### config.mk
export PLATFORM = asap7
export DESIGN_NAME = cam_awb_gain_ctrl
export DESIGN_NICKNAME = d
export VERILOG_FILES = /design/src/rtl/cam_awb_pkg.sv /design/src/rtl/cam_awb_gain_search.sv /design/src/rtl/cam_awb_gain_ctrl.sv
export SDC_FILE = /design/constraint.sdc
export NUM_CORES = 1
export LEC_CHECK = 0
export BUFFER_PORTS_ARGS = -buffer_cell BUFx4_ASAP7_75t_R
export CAP_MARGIN = 20
export CORE_MARGIN = 1.5
export CORE_UTILIZATION = 50
export CORNER = BC
export CTS_BUF_LIST = BUFx2_ASAP7_75t_R
export CTS_CLUSTER_DIAMETER = 25
export DETAILED_ROUTE_END_ITERATION = 10
export HOLD_SLACK_MARGIN = 3.0
export PLACE_DENSITY = 0.68
export SETUP_SLACK_MARGIN = 50.0
export SLEW_MARGIN = 20
export SYNTH_ARGS = -nofsm -noshare
export SYNTH_HDL_FRONTEND = slang
export SYNTH_SLANG_ARGS = --single-unit
### constraint.sdc
# times in ps, capacitances in fF
create_clock -name i_pclk -period 2930 [get_ports i_pclk]
set_input_delay 439.5 -clock i_pclk [delete_from_list [all_inputs] [get_ports i_pclk]]
set_output_delay 439.5 -clock i_pclk [all_outputs]
set_load 0.5 [all_outputs]
### src/rtl/cam_awb_pkg.sv
// cam_awb_pkg: shared constants, Bayer lane map and gain stepping
// helper for the auto-white-balance controller.
package cam_awb_pkg;

    localparam logic [2:0] GAIN_UNITY = 3'd4;
    localparam logic [2:0] GAIN_MAX   = 3'd7;

    localparam logic [2:0] S_IDLE   = 3'd0;
    localparam logic [2:0] S_LATCH  = 3'd1;
    localparam logic [2:0] S_SRCH_R = 3'd2;
    localparam logic [2:0] S_SRCH_B = 3'd3;
    localparam logic [2:0] S_UPDATE = 3'd4;

    typedef enum logic [1:0] {
        COL_R = 2'd0,
        COL_G = 2'd1,
        COL_B = 2'd2
    } col_e;

    // Even lines carry G,R,G,R on lanes 3..0; odd lines B,G,B,G.
    function automatic col_e lane_col(input logic phase, input logic [1:0] lane);
        if (!phase) begin
            return lane[0] ? COL_G : COL_R;
        end
        return lane[0] ? COL_B : COL_G;
    endfunction

    function automatic logic [2:0] next_gain(input logic [2:0] cur,
                                             input logic [2:0] tgt,
                                             input logic       lim);
        if (!lim || cur == tgt) begin
            return tgt;
        end
        return (tgt > cur) ? cur + 3'd1 : cur - 3'd1;
    endfunction

endpackage

### src/rtl/cam_awb_gain_search.sv
// cam_awb_gain_search: finds the largest k in 7..1 with num >= (2k-1)*den,
// one shift-add compare per clock; result on the seventh step.
import cam_awb_pkg::*;

module cam_awb_gain_search #(
    parameter int ACC_W = 24
) (
    input  logic             clk_i,
    input  logic             rst_ni,
    input  logic             clr_i,
    input  logic             step_i,
    input  logic [ACC_W+1:0] num_i,
    input  logic [ACC_W-1:0] den_i,
    output logic             done_o,
    output logic [2:0]       code_o
);

    logic [2:0]       k_q;
    logic [2:0]       code_q;
    logic [2:0]       code_d;
    logic [3:0]       mult;
    logic [ACC_W+3:0] prod;
    logic             hit;

    assign mult = {k_q, 1'b0} - 4'd1;

    always_comb begin
        prod = '0;
        for (int b = 0; b < 4; b++) begin
            if (mult[b]) begin
                prod = prod + ({4'b0000, den_i} << b);
            end
        end
    end

    // k is never 0 while stepping, so code 0 doubles as "nothing found yet".
    assign hit    = {2'b00, num_i} >= prod;
    assign code_d = (code_q == 3'd0 && hit) ? k_q : code_q;
    assign done_o = step_i && (k_q == 3'd1);
    assign code_o = code_d;

    always_ff @(posedge clk_i or negedge rst_ni) begin
        if (!rst_ni) begin
            k_q    <= GAIN_MAX;
            code_q <= 3'd0;
        end else if (clr_i || done_o) begin
            k_q    <= GAIN_MAX;
            code_q <= 3'd0;
        end else if (step_i) begin
            k_q    <= k_q - 3'd1;
            code_q <= code_d;
        end
    end

endmodule

### src/rtl/cam_awb_gain_ctrl.sv
// cam_awb_gain_ctrl: per-frame Bayer colour sums from a 4PPC raw stream,
// then red/blue gain codes relative to green for cam_rgb_gain.
import cam_awb_pkg::*;

module cam_awb_gain_ctrl #(
    parameter int P_DEPTH      = 10,
    parameter int PW           = 40,
    parameter int FRAME_WIDTH  = 640,
    parameter int FRAME_HEIGHT = 480,
    parameter int P_STEP_LIMIT = 1
) (
    input  logic          i_pclk,
    input  logic          i_arstn,
    input  logic          i_vs,
    input  logic          i_valid,
    input  logic [PW-1:0] i_data,
    input  logic          i_awb_en,
    output logic [2:0]    o_red_gain,
    output logic [2:0]    o_green_gain,
    output logic [2:0]    o_blue_gain,
    output logic          o_gain_update,
    output logic          o_busy
);

    localparam int ACC_W = P_DEPTH + $clog2(FRAME_WIDTH * FRAME_HEIGHT / 2);
    localparam int BEATS = FRAME_WIDTH / 4;
    localparam int BW    = $clog2(BEATS + 1);
    localparam logic [BW-1:0] LAST_BEAT = BW'(BEATS - 1);

    logic             vs_q;
    logic             frame_end;
    logic             start;
    logic             phase_q, phase_d, phase_base;
    logic [BW-1:0]    beat_q, beat_d, beat_base;
    logic [ACC_W-1:0] acc_r_q, acc_g_q, acc_b_q;
    logic [ACC_W-1:0] acc_r_d, acc_g_d, acc_b_d;
    logic [ACC_W-1:0] add_r, add_g, add_b;
    logic [ACC_W-1:0] snap_r_q, snap_g_q, snap_b_q;
    logic [P_DEPTH-1:0] px;
    col_e             col;
    logic [2:0]       state_q, state_d;
    logic [2:0]       tgt_r_q, tgt_b_q;
    logic [2:0]       gain_r_q, gain_b_q;
    logic             srch_done;
    logic [2:0]       srch_code;

    assign frame_end = vs_q & ~i_vs;
    assign start     = frame_end & ((state_q == S_IDLE) | (state_q == S_UPDATE));

    // The beat on the frame-end cycle already belongs to the next frame.
    always_comb begin
        phase_base = frame_end ? 1'b0 : phase_q;
        beat_base  = frame_end ? '0 : beat_q;
        add_r = '0;
        add_g = '0;
        add_b = '0;
        px    = '0;
        col   = COL_G;
        for (int l = 0; l < 4; l++) begin
            px  = i_data[l*P_DEPTH +: P_DEPTH];
            col = lane_col(phase_base, 2'(l));
            unique case (col)
                COL_R:   add_r = add_r + ACC_W'(px);
                COL_G:   add_g = add_g + ACC_W'(px);
                default: add_b = add_b + ACC_W'(px);
            endcase
        end
        acc_r_d = (frame_end ? '0 : acc_r_q) + (i_valid ? add_r : '0);
        acc_g_d = (frame_end ? '0 : acc_g_q) + (i_valid ? add_g : '0);
        acc_b_d = (frame_end ? '0 : acc_b_q) + (i_valid ? add_b : '0);
        beat_d  = beat_base;
        phase_d = phase_base;
        if (i_valid) begin
            if (beat_base == LAST_BEAT) begin
                beat_d  = '0;
                phase_d = ~phase_base;
            end else begin
                beat_d = beat_base + 1'b1;
            end
        end
    end

    always_comb begin
        state_d = state_q;
        unique case (state_q)
            S_IDLE:   if (start) state_d = S_LATCH;
            S_LATCH:  state_d = S_SRCH_R;
            S_SRCH_R: if (srch_done) state_d = S_SRCH_B;
            S_SRCH_B: if (srch_done) state_d = S_UPDATE;
            S_UPDATE: state_d = start ? S_LATCH : S_IDLE;
            default:  state_d = S_IDLE;
        endcase
    end

    cam_awb_gain_search #(
        .ACC_W (ACC_W)
    ) u_search (
        .clk_i  (i_pclk),
        .rst_ni (i_arstn),
        .clr_i  (state_q == S_LATCH),
        .step_i ((state_q == S_SRCH_R) || (state_q == S_SRCH_B)),
        .num_i  ({snap_g_q, 2'b00}),
        .den_i  ((state_q == S_SRCH_B) ? snap_b_q : snap_r_q),
        .done_o (srch_done),
        .code_o (srch_code)
    );

    always_ff @(posedge i_pclk or negedge i_arstn) begin
        if (!i_arstn) begin
            vs_q     <= 1'b0;
            phase_q  <= 1'b0;
            beat_q   <= '0;
            acc_r_q  <= '0;
            acc_g_q  <= '0;
            acc_b_q  <= '0;
            snap_r_q <= '0;
            snap_g_q <= '0;
            snap_b_q <= '0;
            state_q  <= S_IDLE;
            tgt_r_q  <= GAIN_UNITY;
            tgt_b_q  <= GAIN_UNITY;
            gain_r_q <= GAIN_UNITY;
            gain_b_q <= GAIN_UNITY;
        end else begin
            vs_q    <= i_vs;
            phase_q <= phase_d;
            beat_q  <= beat_d;
            acc_r_q <= acc_r_d;
            acc_g_q <= acc_g_d;
            acc_b_q <= acc_b_d;
            state_q <= state_d;
            if (start) begin
                snap_r_q <= acc_r_q;
                snap_g_q <= acc_g_q;
                snap_b_q <= acc_b_q;
            end
            if (srch_done && state_q == S_SRCH_R) tgt_r_q <= srch_code;
            if (srch_done && state_q == S_SRCH_B) tgt_b_q <= srch_code;
            if (!i_awb_en) begin
                gain_r_q <= GAIN_UNITY;
                gain_b_q <= GAIN_UNITY;
            end else if (state_q == S_UPDATE) begin
                gain_r_q <= next_gain(gain_r_q, tgt_r_q, P_STEP_LIMIT != 0);
                gain_b_q <= next_gain(gain_b_q, tgt_b_q, P_STEP_LIMIT != 0);
            end
        end
    end

    assign o_red_gain    = gain_r_q;
    assign o_green_gain  = GAIN_UNITY;
    assign o_blue_gain   = gain_b_q;
    assign o_gain_update = (state_q == S_UPDATE);
    assign o_busy        = (state_q == S_LATCH) || (state_q == S_SRCH_R) ||
                           (state_q == S_SRCH_B);

endmodule

==> impl_results.md, run 1 <==
- Syn Std Cell Area: 360 um^2
- Worst-Skew Late Latency: 67 ps
- GRT Util Overall: 0.110
- CP max FO: 32
- Setup TNS: 0 ps
- Total number of vias: 28300
- Core area: 709 um^2
- Register area share after synthesis: 0.210
- Post-CTS setup buffer count: 0
- Syn Area/Cell: 0.127 um^2
- Initial DRC Count: 817
- Synth Instances: 2820
- Async S/R FF share, synth: 1.00
- Clock buffer depth: 2
- Slew headroom: 0.198
- Post-synthesis simple-gate area fraction: 0.303
- DRC: 0
- H-tree depth: 4
- Routability cong.: approximately 0.62
- Number of buffers added on ports: 52
- Place WS: around 1500 ps
- Commonest non-fill, non-tap cell in the layout: AND2x2
- Initial core utilization: 0.507
- Worst path buffer plus inverter count: 6
- Largest family of logic cells by synthesized area: simple AND/OR/NAND/NOR gates
- Seq cells post-synth: between 150 and 200
- Rows: 98
- Register Area: 75.4 um^2
- Antenna Nets Post-Route: 0
- Largest net degree at the start of global routing: about 120
- Total gr overflow: 0
- Ant diodes: 0
- Worst min-delay path class: reg -> reg
- CP Launch Type: primary input
- Area Growth Syn to Fin: 3.21%
- Top delay family on crit path: simple AND/OR/NAND/NOR gates
- Fillers: 3722
- Compound-Gate Fraction of Synth Area: 0.277
- Post-layout net count: 2997
- Number of global-route vias before repair: 24500
- Kind of end point of the critical path: flip-flop
- DRT Pass-1 Iters: 5
- CP max stage cell: NAND2x1
- Final setup fails: 0
- Most used flip-flop cell after synthesis: DFFASRHQNx1
- XOR/XNOR Fraction of Synth Area: 0.0992
- Fin. max-slew vios: 0
- TritonCTS clock tree: done
- Actual slew at the worst max-slew pin: 257 ps
- Maximum clock frequency: 0.748 GHz
- Die Area: 889 um^2
- Placed Cells: ~3100
- CTS sink count: 199
- Final min period: 1337 ps
- Fin Hold WS: 40.4 ps
- Critical path type: in -> reg
- Total Routed Length: about 8.4 mm
- Root Driver: BUFx2
- Via density: slightly below 9
- Adder-cell area share of the yosys netlist: 0.0507
- WP data arrival: ~1400 ps
- Total CTS buffers: 17
- CTS Hold Buffers Added: 0
- Die W: 29.8 um
- Clock-pin slew on the worst setup and hold paths: 34 ps
- Most frequent cells in the layout: AND2x2 (226), TIEHIx1 (200), DFFASRHQNx1 (199)
- Die Y: 29.8 um
- CP required: 2981 ps
- Unrepaired setup endpoints after global routing: false
- Non-filler cells, final: 3170
- Fin crit share: 0.456
- Max Cap Violations: 0
- Fraction of layout instances using a drive strength above 1: 0.341
- Critical Path Max Stage Delay: 92 ps
- Hold violation count in the final report: 0
- Multi-input gate area: 262 um^2
- Status: completed
- Post-CTS resize count: 0
- DPL Wire Length: 6.48 mm
- Final Skew: 7.30 ps
- Fin worst setup slack: 1593 ps
- Most common cell on crit path: FAx1
- Syn. warnings: 1
- Synth cell types: 51
- Num ports: 56
- Global-route wire length before repair: 13.1 mm
- Drt wl/cell: ~2.7 um
==> kinds of logic after synthesis <==
group / after synthesis
simple gates: 1155
compound gates: 775
buf+inv: 351
xor+xnor: 222
flops: 199
fa+ha+maj: 116
other cells: 2
==> area by class of cell <==
class                           instances  area share
Multi-Input combinational cell       2268       0.707
Sequential cell                       199       0.203
Tie cell                              202      0.0238
Tap cell                              246      0.0193
Timing Repair Buffer                   68      0.0190
Inverter                              155      0.0186
Clock inverter                         13     0.00495
Clock buffer                           19     0.00373
==> metrics by stage <==
| stage | utilization | cell area [um^2] |
|---|---|---|
| after floorplan | - | 368 |
| after global placement | 0.519 | 368 |
| after detailed placement | 0.519 | 368 |
| after CTS | 0.523 | 371 |
| after global routing | 0.524 | 371 |
| final | 0.524 | 371 |
==> cell usage after synthesis, drive strengths merged, types with 28 or more instances <==
| master | count | area share |
|---|---|---|
| INV | 155 | 0.019 |
| AO21 | 159 | 0.039 |
| AND3 | 138 | 0.034 |
| NOR2 | 127 | 0.031 |
| FA | 41 | 0.023 |
| NAND2 | 193 | 0.047 |
| DFFASRHQN | 199 | 0.21 |
| AOI21 | 98 | 0.032 |
| OAI21 | 57 | 0.018 |
| OR3 | 115 | 0.028 |
| BUF | 196 | 0.041 |
| AND2 | 226 | 0.055 |
| OA211 | 57 | 0.018 |
| AO32 | 39 | 0.013 |
| OA21 | 121 | 0.034 |
| OA31 | 45 | 0.027 |
| AND5 | 35 | 0.011 |
| AND4 | 87 | 0.025 |
| XNOR2 | 196 | 0.088 |
| OR2 | 65 | 0.016 |
| AO221 | 44 | 0.018 |
| MAJ | 75 | 0.027 |
| OR4 | 99 | 0.028 |
| AO31 | 28 | 0.018 |
==> worst paths after layout <==
kind                              from              to  slack [ps]  cells after the start
max                               i_vs     acc_g_q[27]        1593                     36
min in group asynchronous      i_arstn  o_blue_gain[1]         390                      1
max in group asynchronous      i_arstn      acc_r_q[3]        2377                      3
min reg2reg                snap_g_q[8]     snap_g_q[8]          40                      1
max reg2reg                    phase_q     acc_g_q[27]        1924                     35
min                        snap_g_q[8]     snap_g_q[8]          40                      1
==> per-layer routing <==
layer	track usage	vias up	routed length (um)
M1	-	10200	-
M3	0.226	1952	4220
M6	0	0	0
M5	0.0145	4	134
M7	0	-	0
M4	0.0197	124	895
M2	0.273	16000	3180
==> sequential cells by signal, indices dropped and copies added (netlist names) <==
register         flops
acc_b_q             28
state_q              3
o_red_gain           3
tgt_r_q              3
snap_g_q            28
beat_q               8
snap_r_q            28
acc_g_q             28
u_search.code_q      3
tgt_b_q              3
snap_b_q            28
u_search.k_q         3
phase_q              1
vs_q                 1
acc_r_q             28
o_blue_gain          3
Power of run 1 is not shown: default switching activity piles up to over one toggle a cycle in this logic, so the estimate is an artifact.
==> run 2: changes to the inputs <==
--- a/config.mk
+++ b/config.mk
@@ -14,7 +14,7 @@
 export CTS_CLUSTER_DIAMETER = 25
 export DETAILED_ROUTE_END_ITERATION = 10
 export HOLD_SLACK_MARGIN = 3.0
-export PLACE_DENSITY = 0.68
+export PLACE_DENSITY = 0.71
 export SETUP_SLACK_MARGIN = 50.0
 export SLEW_MARGIN = 20
 export SYNTH_ARGS = -nofsm -noshare
==> constraint.sdc (replaced) <==
# times in ps, capacitances in fF
create_clock -name i_pclk -period 1225 [get_ports i_pclk]
set_input_delay 183.75 -clock i_pclk [delete_from_list [all_inputs] [get_ports i_pclk]]
set_output_delay 183.75 -clock i_pclk [all_outputs]
set_load 0.5 [all_outputs]
==> impl_results.md, run 2 (synthesis results as in run 1) <==
- Actual slew at the worst max-slew pin: 226 ps (-30.6 ps)
- Kind of end point of the critical path: flip-flop
- Root Driver: BUFx2
- WP data arrival: 1080 ps (-308 ps)
- Core area: 709 um^2 (unchanged)
- DRT Pass-1 Iters: 6 (+1)
- Critical Path Max Stage Delay: 50 ps (-43 ps)
- Largest net degree at the start of global routing: 117 (unchanged)
- Setup slack, reg-to-reg: 204 ps (-1720 ps)
- Max Cap Violations: 0 (unchanged)
- Reg2reg start: state_q[1]
- CP required: 1277 ps (-1704 ps)
- Hold violation count in the final report: 0 (unchanged)
- Number of buffers added on ports: 52 (unchanged)
- Die Area: 889 um^2 (unchanged)
- Number of global-route vias before repair: 24400 (-0.46%)
- H-tree depth: 4 (unchanged)
- Routability cong.: 0.606 (-2.6%)
- Top delay family on crit path: simple AND/OR/NAND/NOR gates
- GRT Util Overall: 0.107 (-0.00305)
- Fillers: 3644 (-2.1%)
- Fin. max-slew vios: 0 (unchanged)
- Fraction of layout instances using a drive strength above 1: 0.341 (about the same)
- Maximum clock frequency: roughly 0.97 GHz
- Total gr overflow: 0 (unchanged)
- Setup TNS: 0 ps (unchanged)
- Post-layout net count: 2999 (+0.067%)
- Hold path start: snap_g_q[8]
- Clock-pin slew on the worst setup and hold paths: 34 ps (about the same)
- TritonCTS clock tree: done
- Unrepaired setup endpoints after global routing: false
- Status: completed
- Worst path buffer plus inverter count: 6 (unchanged)
- Rows: 98 (unchanged)
- Fin crit share: 0.839
- Global-route wire length before repair: 12.8 mm (-2.2%)
- Total number of vias: 28000 (-0.98%)
- Critical path type: in -> reg
- Drt wl/cell: 2.60 um (-2.2%)
- Die W: 29.8 um (unchanged)
- Commonest non-fill, non-tap cell in the layout: AND2x2
- Die Y: 29.8 um (unchanged)
- Clock buffer depth: 2 (unchanged)
- Initial core utilization: 0.507 (unchanged)
- Final setup fails: 0 (unchanged)
- DPL Wire Length: 6.36 mm (-1.9%)
- CP max FO: 21 (-34%)
- Most frequent cells in the layout: AND2x2 (226), TIEHIx1 (200), DFFASRHQNx1 (199)
- Total Routed Length: 8.25 mm (-2.2%)
- CTS sink count: 199 (unchanged)
- Worst-Skew Late Latency: 69 ps (+2 ps)
- Slew headroom: 0.294 (+0.0958)
- Worst min-delay path class: reg -> reg
- Post-CTS setup buffer count: 0 (unchanged)
- Initial DRC Count: 713 (-13%)
- DRC: 0 (unchanged)
- CTS Hold Buffers Added: 0 (unchanged)
- Ant diodes: 0 (unchanged)
- Num ports: 56 (unchanged)
- Via density: 8.83 (-1.0%)
- Antenna Nets Post-Route: 0 (unchanged)
- CP startpoint: i_vs
- Final Skew: 8.56 ps (+1.27 ps)
- Final min period: about 1000 ps
- CP Launch Type: primary input
- Total CTS buffers: 17 (unchanged)
- Area Growth Syn to Fin: 3.46%
- CP max stage cell: NAND2x1
- Post-CTS resize count: 0 (unchanged)
- Most common cell on crit path: FAx1
-- run 2: cell types whose count changed in the layout (fill, tap and decap cells not counted), sizes merged --
cell,change
INV,-2
CKINVDC,+3
-- run 2: area by class of cell --
type	instances	area (um^2)	share of cell area
Clock inverter	14	2.73	0.00733
Clock buffer	17	1.24	0.00333
Tie cell	202	8.84	0.0238
Timing Repair Buffer	70	7.23	0.0194
Inverter	155	6.91	0.0186
Tap cell	246	7.17	0.0193
Multi-Input combinational cell	2268	262	0.705
Sequential cell	199	75.4	0.203
-- run 2: per-stage QoR --
stage | instances | setup slack, ps | instance area, um^2 | hold WS (ps) | util
floorplan | 3020 | 214 | 368 | 37.3 | -
global placement | 3139 | 156 | 368 | 38.4 | 0.519
detailed placement | 3139 | 139 | 368 | 38.9 | 0.519
CTS | 3170 | 208 | 372 | 39.8 | 0.524
global route | 3171 | 172 | 372 | 41.1 | 0.525
finish | 3171 | 197 | 372 | 39.8 | 0.525
-- run 2: final timing paths --
| check | to | cells past startpoint |
|---|---|---|
| setup / recovery | acc_g_q[27] | 36 |
| hold / removal | snap_g_q[8] | 1 |
| setup reg to reg | tgt_b_q[0] | 36 |
| hold reg to reg | snap_g_q[8] | 1 |
| max in group asynchronous | snap_r_q[6] | 3 |
| min in group asynchronous | snap_b_q[27] | 1 |
-- run 2: worst register-to-register path: cells and delay by family, from the launching register on --
family                     cells  stage delay [ps]
buffers and inverters          3              150
AOI/OAI and AO/OA             14              311
and+or+nand+nor               12              323
DFF                            1               46
adders and majority gates      3               86
xor gates and xnor gates       4               96
-- run 2: layer usage --
| layer | GRT usage | routed length [um] |
|---|---|---|
| M6 | 0 | 1 |
| M2 | 0.263 | 3040 |
| M5 | 0.0134 | 120 |
| M7 | 0 | 0 |
| M3 | 0.221 | 4180 |
| M4 | 0.0205 | 911 |
Power of run 2 is left out for the same reason.
==> run 3: changes to the inputs <==
--- a/config.mk
+++ b/config.mk
@@ -14,7 +14,7 @@
 export CTS_CLUSTER_DIAMETER = 25
 export DETAILED_ROUTE_END_ITERATION = 10
 export HOLD_SLACK_MARGIN = 3.0
-export PLACE_DENSITY = 0.71
+export PLACE_DENSITY = 0.68
 export SETUP_SLACK_MARGIN = 50.0
 export SLEW_MARGIN = 20
 export SYNTH_ARGS = -nofsm -noshare
==> constraint.sdc (replaced) <==
# times in ps, capacitances in fF
create_clock -name i_pclk -period 1070 [get_ports i_pclk]
set_input_delay 160.5 -clock i_pclk [delete_from_list [all_inputs] [get_ports i_pclk]]
set_output_delay 160.5 -clock i_pclk [all_outputs]
set_load 0.5 [all_outputs]
==> impl_results.md, run 3 (synthesis results as in run 1) <==
- Initial DRC Count: 793 (+11%)
- DRC: 0 (unchanged)
- Antenna Nets Post-Route: 0 (unchanged)
- Post-CTS resize count: 0 (unchanged)
- Global-route wire length before repair: 12.9 mm (+0.32%)
- Unrepaired setup endpoints after global routing: false
- Num ports: 56 (unchanged)
- Final setup fails: 0 (unchanged)
- Rows: 98 (unchanged)
- Via density: 8.80 (-0.32%)
- Final min period: 959 ps
- H-tree depth: 4 (unchanged)
- Multi-input gate area: 262 um^2 (unchanged)
- Maximum clock frequency: 1.04 GHz
- DPL Wire Length: 6.43 mm (+1.2%)
- Placed Cells: 3142 (+0.096%)
- Post-layout net count: 3002 (+0.10%)
- Worst min-delay path class: reg -> reg
- Largest net degree at the start of global routing: 106 (-9.4%)
- M2 Wirelength: 3.17 mm (+4.2%)
- Most frequent cells in the layout: AND2x2 (226), TIEHIx1 (200), DFFASRHQNx1 (199)
- Cell area after placement: 368 um^2 (+0.12%)
- Critical Path Max Stage Delay: 47 ps (-3 ps)
- Fillers: 3777 (+3.6%)
- Hold violation count in the final report: 0 (unchanged)
- M3 WL: 4.16 mm (-0.34%)
- CP Launch Type: primary input
- Kind of end point of the critical path: flip-flop
- Total CTS buffers: 17 (unchanged)
- Root Driver: BUFx2
- Top delay family on crit path: simple AND/OR/NAND/NOR gates
- Max Cap Violations: 0 (unchanged)
- Post-CTS setup buffer count: 0 (unchanged)
- CP max stage cell: FAx1
- Post-Layout Inst Area: 373 um^2 (+0.20%)
- Setup TNS: 0 ps (unchanged)
- Die W: 29.8 um (unchanged)
- DRT Pass-1 Iters: 6 (unchanged)
- CP required: 1121 ps (-156 ps)
- Initial core utilization: 0.507 (unchanged)
- Total number of vias: 28000 (-0.19%)
- Clock-pin slew on the worst setup and hold paths: 41 ps (+6 ps)
- Actual slew at the worst max-slew pin: 248 ps (+22.0 ps)
- Status: completed
- WP data arrival: 1010 ps (-70 ps)
- Number of buffers added on ports: 52 (unchanged)
- CP max FO: 11 (-48%)
- Total Routed Length: 8.33 mm (+0.92%)
- GRT Util Overall: 0.108 (+0.000967)
- Area Growth Syn to Fin: 3.67%
- Ant diodes: 0 (unchanged)
- Clock buffer depth: 2 (unchanged)
- Register Area: 75.4 um^2 (unchanged)
- CTS sink count: 199 (unchanged)
- CTS Hold Buffers Added: 0 (unchanged)
- TritonCTS clock tree: done
- Fin. max-slew vios: 0 (unchanged)
- Commonest non-fill, non-tap cell in the layout: AND2x2
- Most common cell on crit path: FAx1
- Die Area: 889 um^2 (unchanged)
- Drt wl/cell: 2.62 um (+0.79%)
- Total gr overflow: 0 (unchanged)
- Routability cong.: 0.608 (+0.25%)
- Non-filler cells, final: 3175 (+0.13%)
- Final Skew: 8.55 ps (-0.0184 ps)
- Fraction of layout instances using a drive strength above 1: 0.342 (+0.000900)
- Critical path type: in -> reg
- Core area: 709 um^2 (unchanged)
- Worst path buffer plus inverter count: 7 (+1)
- Worst-Skew Late Latency: 70 ps (about the same)
- Fin crit share: 0.896
- Routed wl M4: 856 um (-6.0%)
- Slew headroom: 0.225 (-0.0687)
- Die Y: 29.8 um (unchanged)
- Number of global-route vias before repair: 24100 (-1.2%)
==> run 3: changes by cell type in the layout (fill, tap and decap cells not counted) <==
cell and delta:
BUFx2 +1, BUFx6f +3, INVx2 +1, INVx4 -1, INVx3 -1, CKINVDCx6p67 +1
==> run 3: area by class of cell <==
type,count,area share
flip-flops and latches,199,0.202
clock buffers,18,0.00352
clock inverters,14,0.00798
multi-input cells,2268,0.704
tie cells,202,0.0237
repair buffers,73,0.0206
well taps,246,0.0192
inverters,155,0.0185
==> run 3: worst paths after layout <==
kind                       depth (start not counted)          from  slack, ps             end
max                                               37          i_vs        111     acc_g_q[27]
min                                                1  snap_g_q[10]         40    snap_g_q[10]
max reg2reg                                       27    state_q[1]        125      tgt_r_q[0]
min reg2reg                                        1  snap_g_q[10]         40    snap_g_q[10]
max in group asynchronous                          2       i_arstn        838      acc_r_q[3]
min in group asynchronous                          1       i_arstn         92  o_blue_gain[1]
==> run 3: routing by layer <==
| layer | share of wire | track usage | up-vias |
|---|---|---|---|
| M1 | - | - | 10200 |
| M6 | 0 | 0 | 0 |
| M2 | 0.38 | 0.266 | 15800 |
| M4 | 0.10 | 0.0200 | 117 |
| M5 | 0.017 | 0.0150 | 2 |
| M3 | 0.50 | 0.222 | 1845 |
| M7 | 0 | 0 | - |
==> run 3: metrics by stage <==
| step | setup slack, ps | hold slack [ps] | util |
|---|---|---|---|
| after detailed placement | 50.2 | 39.1 | 0.519 |
| after floorplan | 82.1 | 37.3 | - |
| after global placement | 62.6 | 38.5 | 0.519 |
| final | 111 | 39.6 | 0.526 |
| after global routing | 89.8 | 40.7 | 0.526 |
| after CTS | 117 | 39.9 | 0.525 |
Power of run 3 is left out for the same reason.
